==> src/rtl/fetch_sequencer_if.sv <==
// Instruction-memory request/response port of the fetch sequencer.
// master = fetch side, slave = memory side.
interface fetch_sequencer_if #(
    parameter int DATA_WIDTH = 32
);
    logic                  imem_req_valid;
    logic                  imem_req_ready;
    logic [DATA_WIDTH-1:0] imem_addr;
    logic                  imem_rsp_valid;
    logic [DATA_WIDTH-1:0] imem_rdata;

    modport master (
        output imem_req_valid,
        output imem_addr,
        input  imem_req_ready,
        input  imem_rsp_valid,
        input  imem_rdata
    );

    modport slave (
        input  imem_req_valid,
        input  imem_addr,
        output imem_req_ready,
        output imem_rsp_valid,
        output imem_rdata
    );
endinterface

==> src/rtl/fetch_sequencer.sv <==
// Single-outstanding instruction fetch controller with branch/JAL/JALR redirect and stale-response discard.
// Optional misaligned-redirect trap: define FETCH_MISALIGN_TRAP_EN.
module fetch_sequencer #(
    parameter int                  DATA_WIDTH = 32,
    parameter logic [DATA_WIDTH-1:0] RESET_PC = '0
) (
    input  logic                  clk,
    input  logic                  rst_n,
    input  logic [1:0]            PCsrc,
    input  logic [DATA_WIDTH-1:0] br_pc,
    input  logic [DATA_WIDTH-1:0] ImmOp,
    input  logic [DATA_WIDTH-1:0] ALUresult,
    input  logic                  stall,
    fetch_sequencer_if.master     imem,
    output logic                  instr_valid,
    output logic [DATA_WIDTH-1:0] instr,
    output logic [DATA_WIDTH-1:0] instr_pc,
    output logic [DATA_WIDTH-1:0] pcplus4,
    output logic                  misalign
);

`ifdef FETCH_MISALIGN_TRAP_EN
    typedef enum logic [1:0] {S_REQ, S_WAIT, S_HOLD, S_TRAP} state_t;
`else
    typedef enum logic [1:0] {S_REQ, S_WAIT, S_HOLD} state_t;
`endif

    state_t                state_q;
    logic [DATA_WIDTH-1:0] pc_q;
    logic [DATA_WIDTH-1:0] fetch_addr_q;
    logic                  stale_q;
    logic                  req_valid_q;
    logic                  instr_valid_q;
    logic [DATA_WIDTH-1:0] instr_q;
    logic [DATA_WIDTH-1:0] instr_pc_q;

    logic                  redirect;
    logic [DATA_WIDTH-1:0] target_raw;
    logic [DATA_WIDTH-1:0] target;
    logic                  accept;

    always_comb begin
        redirect   = (PCsrc == 2'b01) || (PCsrc == 2'b10);
        target_raw = (PCsrc == 2'b10) ? ALUresult : (br_pc + ImmOp);
`ifdef FETCH_MISALIGN_TRAP_EN
        target     = target_raw;
`else
        target     = {target_raw[DATA_WIDTH-1:2], 2'b00};
`endif
    end

    // Hold off a new request while an unconsumed instruction sits in the buffer,
    // so a fresh response can never overwrite it.
    assign imem.imem_req_valid = req_valid_q && !(instr_valid_q && stall);
    assign imem.imem_addr      = pc_q;
    assign accept              = imem.imem_req_valid && imem.imem_req_ready;

    assign instr_valid = instr_valid_q;
    assign instr       = instr_q;
    assign instr_pc    = instr_pc_q;
    assign pcplus4     = instr_pc_q + DATA_WIDTH'(4);

`ifdef FETCH_MISALIGN_TRAP_EN
    logic misalign_q;
    logic target_bad;
    logic rsp_pending;
    assign target_bad  = redirect && (target_raw[1:0] != 2'b00);
    assign rsp_pending = (state_q == S_WAIT) || ((state_q == S_TRAP) && stale_q);
    assign misalign    = misalign_q;
`else
    assign misalign    = 1'b0;
`endif

    always_ff @(posedge clk or negedge rst_n) begin
        if (!rst_n) begin
            state_q       <= S_REQ;
            pc_q          <= RESET_PC;
            fetch_addr_q  <= '0;
            stale_q       <= 1'b0;
            req_valid_q   <= 1'b0;
            instr_valid_q <= 1'b0;
            instr_q       <= '0;
            instr_pc_q    <= '0;
`ifdef FETCH_MISALIGN_TRAP_EN
            misalign_q    <= 1'b0;
`endif
        end else begin
            if (instr_valid_q && !stall)
                instr_valid_q <= 1'b0;
            if (redirect) begin
                instr_valid_q <= 1'b0;
                pc_q          <= target;
            end

            case (state_q)
                S_REQ: begin
                    if (accept) begin
                        fetch_addr_q <= pc_q;
                        stale_q      <= redirect;
                        state_q      <= S_WAIT;
                        req_valid_q  <= 1'b0;
                        if (!redirect)
                            pc_q <= pc_q + DATA_WIDTH'(4);
                    end else begin
                        req_valid_q  <= 1'b1;
                    end
                end
                S_WAIT: begin
                    if (imem.imem_rsp_valid) begin
                        stale_q <= 1'b0;
                        if (!redirect && !stale_q) begin
                            instr_q       <= imem.imem_rdata;
                            instr_pc_q    <= fetch_addr_q;
                            instr_valid_q <= 1'b1;
                            state_q       <= stall ? S_HOLD : S_REQ;
                            req_valid_q   <= !stall;
                        end else begin
                            state_q       <= S_REQ;
                            req_valid_q   <= 1'b1;
                        end
                    end else if (redirect) begin
                        stale_q <= 1'b1;
                    end
                end
                S_HOLD: begin
                    if (redirect || !stall) begin
                        state_q     <= S_REQ;
                        req_valid_q <= 1'b1;
                    end
                end
`ifdef FETCH_MISALIGN_TRAP_EN
                S_TRAP: begin
                    if (imem.imem_rsp_valid)
                        stale_q <= 1'b0;
                    if (redirect && !target_bad) begin
                        misalign_q <= 1'b0;
                        // A response still owed by memory must drain before refetching.
                        if (stale_q && !imem.imem_rsp_valid) begin
                            state_q     <= S_WAIT;
                        end else begin
                            state_q     <= S_REQ;
                            req_valid_q <= 1'b1;
                        end
                    end
                end
`endif
                default: begin
                    state_q     <= S_REQ;
                    req_valid_q <= 1'b0;
                end
            endcase

`ifdef FETCH_MISALIGN_TRAP_EN
            if (target_bad) begin
                state_q       <= S_TRAP;
                misalign_q    <= 1'b1;
                instr_pc_q    <= target;
                instr_valid_q <= 1'b0;
                req_valid_q   <= 1'b0;
                stale_q       <= accept || (rsp_pending && !imem.imem_rsp_valid);
            end
`endif
        end
    end

endmodule

==> src/flat_wrapper.sv <==
// flat-port wrapper written by rule: the top's interface ports become plain ports
module fetch_sequencer_flat 
#(
    parameter int                  DATA_WIDTH = 32,
    parameter logic [DATA_WIDTH-1:0] RESET_PC = '0
)
  (clk, rst_n, PCsrc, br_pc, ImmOp, ALUresult, stall, instr_valid, instr, instr_pc, pcplus4, misalign, imem_imem_req_valid, imem_imem_addr, imem_imem_req_ready, imem_imem_rsp_valid, imem_imem_rdata);
  fetch_sequencer_if #(.DATA_WIDTH(DATA_WIDTH)) imem_i ();
  input  logic clk;
  input  logic rst_n;
  input  logic [1:0] PCsrc;
  input  logic [DATA_WIDTH-1:0] br_pc;
  input  logic [DATA_WIDTH-1:0] ImmOp;
  input  logic [DATA_WIDTH-1:0] ALUresult;
  input  logic stall;
  output logic instr_valid;
  output logic [DATA_WIDTH-1:0] instr;
  output logic [DATA_WIDTH-1:0] instr_pc;
  output logic [DATA_WIDTH-1:0] pcplus4;
  output logic misalign;
  output wire logic [$bits(imem_i.imem_req_valid)-1:0] imem_imem_req_valid;
  output wire logic [$bits(imem_i.imem_addr)-1:0] imem_imem_addr;
  input wire logic [$bits(imem_i.imem_req_ready)-1:0] imem_imem_req_ready;
  input wire logic [$bits(imem_i.imem_rsp_valid)-1:0] imem_imem_rsp_valid;
  input wire logic [$bits(imem_i.imem_rdata)-1:0] imem_imem_rdata;
  assign imem_imem_req_valid = imem_i.imem_req_valid;
  assign imem_imem_addr = imem_i.imem_addr;
  assign imem_i.imem_req_ready = imem_imem_req_ready;
  assign imem_i.imem_rsp_valid = imem_imem_rsp_valid;
  assign imem_i.imem_rdata = imem_imem_rdata;
  fetch_sequencer #(.DATA_WIDTH(DATA_WIDTH), .RESET_PC(RESET_PC)) u_core (.clk(clk), .rst_n(rst_n), .PCsrc(PCsrc), .br_pc(br_pc), .ImmOp(ImmOp), .ALUresult(ALUresult), .stall(stall), .imem(imem_i), .instr_valid(instr_valid), .instr(instr), .instr_pc(instr_pc), .pcplus4(pcplus4), .misalign(misalign));
endmodule
==> config.mk <==
export PLATFORM = asap7
export DESIGN_NAME = fetch_sequencer_flat
export DESIGN_NICKNAME = d
export VERILOG_FILES = /design/src/rtl/fetch_sequencer_if.sv /design/src/rtl/fetch_sequencer.sv /design/src/flat_wrapper.sv
export SDC_FILE = /design/constraint.sdc
export NUM_CORES = 1
export LEC_CHECK = 0
export BUFFER_PORTS_ARGS = -buffer_cell BUFx4_ASAP7_75t_R
export CAP_MARGIN = 20
export CELL_PAD_IN_SITES_DETAIL_PLACEMENT = 0
export CELL_PAD_IN_SITES_GLOBAL_PLACEMENT = 1
export CORE_MARGIN = 1.5
export CORE_UTILIZATION = 41
export CORNER = BC
export DETAILED_ROUTE_END_ITERATION = 8
export MAX_ROUTING_LAYER = M5
export PLACE_DENSITY_LB_ADDON = 0.3
export SLEW_MARGIN = 10
export SYNTH_ARGS = -nofsm -noshare
export SYNTH_HDL_FRONTEND = slang
export SYNTH_SLANG_ARGS = --single-unit
==> constraint.sdc <==
# times in ps, capacitances in fF
create_clock -name clk -period 526 [get_ports clk]
set_clock_uncertainty 15 [all_clocks]
set_input_delay 0 -clock clk [delete_from_list [all_inputs] [get_ports clk]]
set_output_delay 0 -clock clk [all_outputs]
set_load 5 [all_outputs]
==> results.json, run 1 <==
{
  "syn_avg_cell_area_um2": 0.137,
  "regArea_um2": 50.4,
  "clk_pin_slew_worst_paths_ps": 12,
  "drt_wl_total_mm": 3.51,
  "cts_buffers": 17,
  "wl_m3_mm": 1.72,
  "synthTopCellsByCount": "DFFASRHQNx1, INVx1, AND2x2",
  "start_util": 0.415,
  "path_depth": 9,
  "cts_root_buf": "BUFx4",
  "cp-start-kind": "flop",
  "grt_pass1_wl_mm": 5.31,
  "global_route.usage.m4": 0.0241,
  "final-setup-viol-count": 0,
  "place_ws_ps": 150,
  "max_cap_viol_count": 0,
  "synth_ff_type": "DFFASRHQNx1",
  "gp_congestion": 0.565,
  "grt_max_degree": 102,
  "yosysMostFrequentCell": "DFFASRHQNx1",
  "drc": 0,
  "syn_area_um2": 133,
  "drt_first_iter_violations": 243,
  "drive_gt1_frac": 0.595,
  "finish.instance_area_um2": 198,
  "yosysUniqueCellTypes": 38,
  "via_count": 11700,
  "status": "finished, final reports clean",
  "slew_violations": 0,
  "critPathArrivalTime_ps": 425,
  "multi_input_area_um2": 74.6,
  "core_region_area_um2": 319,
  "final_nets": 1840,
  "wl_m2_mm": 1.34,
  "finalHoldViolations": 0,
  "port_buffers": 262,
  "ff2ff_path_depth": 11,
  "grtUsagem2": 0.213,
  "wl_m4_um": 267,
  "syn_inst": 968,
  "rsz0062_at_grt": "false",
  "worstPathRequired_ps": 511,
  "wl_per_cell_um": 1.90,
  "fin_crit_sh": 0.837,
  "hold_depth": 6,
  "path_max_fanout": 5,
  "cts_max_level": 4,
  "postCtsSetupRepairBufs": 0,
  "synthTopCellsByArea": "DFFASRHQNx1, AND2x2, XOR2x2, OA21x2, AO21x1",
  "power.switching_w": 0.000982,
  "ir_drop_uv": 4140,
  "setup_slack_ps": 85.6,
  "grt_busiest_layer": "M2",
  "crit_family": "simple AND/OR/NAND/NOR gates",
  "clock.fmax_ghz": 2.27,
  "grtUsageTotal": 0.122,
  "io_pins": 266,
  "ys_seq_elements": 133,
  "p_sw_frac": 0.376,
  "synth-async-reset-ratio": 1.00,
  "worst-path-buf-inv": 1,
  "syn_to_final_growth_pct": 49.5,
  "p_seq_frac": 0.281,
  "clk_path_buf_depth": 2,
  "utilization": 0.621,
  "path_cells": "OR5x1, OR4x2, OR4x2, OR4x2, OR4x2, OR5x1, OR3x1, XNOR2x1, BUFx4",
  "diodes": 0,
  "fin_crit_ps": 440,
  "hpwl_mm": 2.53,
  "ys_seq_area_frac": 0.380,
  "dieHeight_um": 21.0,
  "tns_ps": 0,
  "slowest_delay_ps": 51,
  "hp-class": "in -> reg",
  "dieArea_um2": 440,
  "combPwrFrac": 0.560,
  "synth_top_area_share": 0.380,
  "ys_warn_count": 1,
  "via_per_inst": 6.33,
  "p_clk_frac": 0.159,
  "r2r_slack_ps": 158,
  "worst_slew_pin_slew_ps": 290,
  "clk_latency_ps": 62,
  "grt_pass1_vias": 10800,
  "p_leak_nw": 119,
  "first_pass_iters": 4,
  "row_count": 66,
  "power_density_nw_per_um2": 13200,
  "antenna_left": 0,
  "slowest_stage": "DFFASRHQNx1",
  "worstSetupEndpointType": "primary output",
  "fill_cells": 1678,
  "intPower_w": 0.00163,
  "cts_sinks": 133,
  "dpl-instance-area_um2": 167,
  "cts_tree": "built",
  "cpMostUsedCell": "OR4x2",
  "slew_headroom": 0.0927,
  "hold_slack_ps": 1.85,
  "yosysTopAreaCell": "DFFASRHQNx1",
  "fp.dieW_um": 21.0,
  "grt_overflow_total": 0,
  "grt_use_m3": 0.188,
  "path_class": "reg -> out"
}
kinds of logic after synthesis:
kind of cell               share of synthesized area
DFF                                            0.380
buffers and inverters                         0.0570
xor gates and xnor gates                       0.116
adders and majority gates                     0.0297
other                                       0.000659
and+or+nand+nor                                0.205
AOI/OAI and AO/OA                              0.212
worst paths after layout:
path / end / from
worst min register to register: u_core.instr_valid$_DFF_PN0_ / u_core.instr_valid$_DFF_PN0_
max in group asynchronous: u_core.imem.imem_addr[5]$_DFF_PN0_ / rst_n
worst min-delay path: u_core.imem.imem_addr[15]$_DFF_PN0_ / ImmOp[15]
worst max register to register: u_core.imem.imem_addr[31]$_DFF_PN0_ / u_core.imem.imem_addr[7]$_DFF_PN0_
min in group asynchronous: u_core.instr[7]$_DFFE_PN0P_ / rst_n
worst max-delay path: pcplus4[31] / u_core.instr_pc[2]$_DFFE_PN0P_
cell type report:
| cell class | instances | share of cell area |
|---|---|---|
| inverter | 108 | 0.0238 |
| multi-input combinational | 686 | 0.376 |
| clock buffer | 23 | 0.0232 |
| clock inverter | 9 | 0.00382 |
| sequential | 133 | 0.254 |
| tie | 134 | 0.0296 |
| tap | 132 | 0.0194 |
| timing repair buffer | 625 | 0.269 |
routing by layer:
layer / vias to the layer above / part of all wire
M4: 188 / 0.076
M5: 0 / 0.053
M7: - / 0
M2: 6287 / 0.38
M3: 613 / 0.49
M6: 0 / 0
M1: 4622 / -
stage by stage:
stage,total power (W),instances
after floorplan,0.00165,1100
after global placement,0.00206,1460
after detailed placement,0.00206,1460
after CTS,0.00260,1791
after global routing,0.00269,1850
final,0.00261,1850
what timing repair did:
item | in CTS | in global routing
endpoints found under the hold margin | 177 | 42
setup endpoints to repair | 0 | 0
hold buffers | 299 | 59
tightest hold or removal path: cells and delay by family:
| family | cells | cell delay [ps] |
|---|---|---|
| buffers and inverters | 3 | 38 |
| and+or+nand+nor | 2 | 31 |
| xor gates and xnor gates | 1 | 21 |
layout by cell type (no fill, tap or decap), types with 13 or more instances in the layout:
cell type | netlist | layout
TIEHIx1 | 1 | 133
MAJx2 | 30 | 30
BUFx2 | 39 | 357
AO221x1 | 13 | 13
OR2x2 | 16 | 16
BUFx4 | 0 | 263
OA21x2 | 86 | 86
OA211x2 | 15 | 15
AND3x1 | 20 | 20
INVx1 | 108 | 108
OR3x1 | 26 | 26
DFFASRHQNx1 | 133 | 133
NAND2x1 | 77 | 76
XNOR2x2 | 40 | 40
AO21x1 | 99 | 99
AND2x2 | 102 | 102
XOR2x2 | 55 | 55
BUFx10 | 0 | 16
OAI21x1 | 17 | 17
power by group through the flow:
stage	Sequential, W	Clock [W]	Combinational [W]
floorplan	0.000726	0	0.000927
CTS	0.000732	0.000419	0.00145
detailed placement	0.000740	0	0.00132
global placement	0.000737	0	0.00132
finish	0.000733	0.000415	0.00146
global route	0.000744	0.000431	0.00152
registers in the layout, indices dropped and copies added (netlist names):
name / cells
u_core.req_valid_q: 1
u_core.stale_q: 1
u_core.instr_valid: 1
u_core.instr_pc: 32
u_core.imem.imem_addr: 32
u_core.fetch_addr_q: 32
u_core.state_q: 2
u_core.instr: 32
(Power assumes the default switching activity.)
==> run 2, diff against run 1 <==
Settings changed: CORE_UTILIZATION 41 to 39.
Clock period 526 ps to 361 ps, I/O delays scaled along.
==> results.json, run 2 (synthesis results as in run 1) <==
{
  "status": "finished with violations",
  "violations": "setup timing",
  "final_nets": 1874,
  "grtUsageTotal": 0.118,
  "row_count": 67,
  "fill_cells": 1747,
  "p_leak_nw": 124,
  "p_clk_frac": 0.158,
  "worst_slew_pin_slew_ps": 126,
  "slew_violations": 0,
  "slew_headroom": 0.607,
  "combPwrFrac": 0.566,
  "hold_end": "u_core.imem.imem_addr[15]$_DFF_PN0_",
  "first_pass_iters": 4,
  "final-setup-viol-count": 5,
  "antenna_left": 0,
  "grt_overflow_total": 0,
  "hold_slack_ps": 0.937,
  "clk_pin_slew_worst_paths_ps": 12,
  "setup_slack_ps": -25.1,
  "grt_max_degree": 72,
  "path_class": "reg -> out",
  "p_sw_frac": 0.374,
  "wl_per_cell_um": 1.89,
  "port_buffers": 262,
  "via_per_inst": 6.20,
  "start_util": 0.398,
  "power_density_nw_per_um2": 19100,
  "cts_max_level": 4,
  "core_region_area_um2": 333,
  "clk_latency_ps": 63,
  "path_cells": "OR5x1, OR4x2, OR4x2, OR4x2, OR4x2, OR5x1, OR3x1, XNOR2x1, BUFx6f",
  "critPathArrivalTime_ps": 371,
  "fin_crit_sh": 1.07,
  "cts_tree": "built",
  "drc": 0,
  "r2r-start": "u_core.imem.imem_addr[8]$_DFF_PN0_",
  "multi_input_area_um2": 74.7,
  "cp-start-kind": "flop",
  "reg2reg_to": "u_core.imem.imem_addr[28]$_DFF_PN0_",
  "worstPathRequired_ps": 346,
  "grt_pass1_wl_mm": 5.40,
  "hpwl_mm": 2.64,
  "rsz0062_at_grt": "true",
  "drt_first_iter_violations": 173,
  "regArea_um2": 50.4,
  "r2r_slack_ps": 10,
  "crit_family": "simple AND/OR/NAND/NOR gates",
  "dieHeight_um": 21.4,
  "io_pins": 266,
  "hp-class": "in -> reg",
  "cts_buffers": 17,
  "syn_to_final_growth_pct": 52.5,
  "hp-start": "br_pc[15]",
  "diodes": 0,
  "drive_gt1_frac": 0.603,
  "dieArea_um2": 460,
  "place_ws_ps": 12.4,
  "intPower_w": 0.00242,
  "slowest_delay_ps": 41,
  "clock.fmax_ghz": 2.59,
  "path_max_fanout": 3,
  "layout_common_cells": "BUFx2, BUFx4, DFFASRHQNx1, TIEHIx1, INVx1",
  "via_count": 11700,
  "fp.dieW_um": 21.4,
  "clk_path_buf_depth": 2,
  "ir_drop_uv": 5870,
  "worst-path-buf-inv": 1,
  "mostFrequentLayoutCell": "BUFx2",
  "p_seq_frac": 0.275,
  "grt_pass1_vias": 10900,
  "finalHoldViolations": 0,
  "slowest_stage": "DFFASRHQNx1",
  "cpMostUsedCell": "OR4x2",
  "max_cap_viol_count": 0,
  "drt_wl_total_mm": 3.57,
  "gp_congestion": 0.621,
  "ff2ff_path_depth": 12,
  "cts_root_buf": "BUFx4",
  "power.switching_w": 0.00144,
  "cts_sinks": 133,
  "fin_crit_ps": 386,
  "hold_depth": 6,
  "worstSetupEndpointType": "primary output"
}
run 2: changes by cell type in the layout (fill, tap and decap cells not counted):
cell / change
INVx5: +1
AND2x2: -1
BUFx2: +8
BUFx4: -9
BUFx4f: +1
BUFx8: -2
AND2x4: +1
BUFx3: +22
INVx3: +2
BUFx6f: +11
BUFx12: +1
BUFx16f: +2
INVx4: -3
run 2: what timing repair did:
item	CTS	global route
pin swaps	8	12
hold buffers	305	60
endpoints found under the setup margin	8	9
gates resized for setup	13	6
hold endpoints to repair	206	46
setup buffers	6	7
run 2: worst min-delay path: stages:
cell	delay, ps
BUFx4	16
XOR2x2	21
INVx1	10
AND3x1	12
OR3x1	18
BUFx2	13
run 2: power groups by stage:
stage               registers, W  clock network, W  logic (W)
floorplan                0.00106                 0    0.00135
finish                   0.00106          0.000611    0.00218
CTS                      0.00106          0.000617    0.00216
global route             0.00108          0.000634    0.00227
detailed placement       0.00107                 0    0.00195
global placement         0.00107                 0    0.00195
run 2: metal layers:
metal / vias to the layer above / wire, um / global-route usage
M6: 0 / 0 / -
M4: 171 / 267 / 0.0236
M2: 6219 / 1390 / 0.206
M3: 612 / 1740 / 0.181
M5: 0 / 178 / 0.0312
M7: - / 0 / -
M1: 4690 / - / -
run 2: final cells by class:
cell class	instances	area share
inverter	108	0.0234
multi-input combinational	686	0.369
timing repair buffer	659	0.283
clock buffer	23	0.0230
clock inverter	9	0.00368
sequential	133	0.249
tap	134	0.0193
tie	134	0.0290
run 2: per-stage QoR:
step,instances,setup TNS [ps],utilization,total power [W],area (um2)
floorplan,1100,-0.774,-,0.00241,138
global placement,1474,0,0.504,0.00302,168
detailed placement,1474,0,0.504,0.00303,168
CTS,1817,-126,0.590,0.00384,196
global route,1886,-152,0.607,0.00398,202
finish,1886,-93.0,0.607,0.00386,202
run 2: worst max path at each step:
stage / start / end / slack [ps] / depth (start not counted)
after floorplan: u_core.instr_pc[2]$_DFFE_PN0P_ / pcplus4[31] / -0.8 / 8
after global placement: u_core.instr_pc[5]$_DFFE_PN0P_ / pcplus4[31] / 13 / 9
after detailed placement: u_core.instr_pc[5]$_DFFE_PN0P_ / pcplus4[30] / 12 / 9
after CTS: u_core.instr_pc[3]$_DFFE_PN0P_ / pcplus4[31] / -33 / 9
after global routing: u_core.instr_pc[6]$_DFFE_PN0P_ / pcplus4[31] / -36 / 9
final: u_core.instr_pc[6]$_DFFE_PN0P_ / pcplus4[31] / -25 / 9
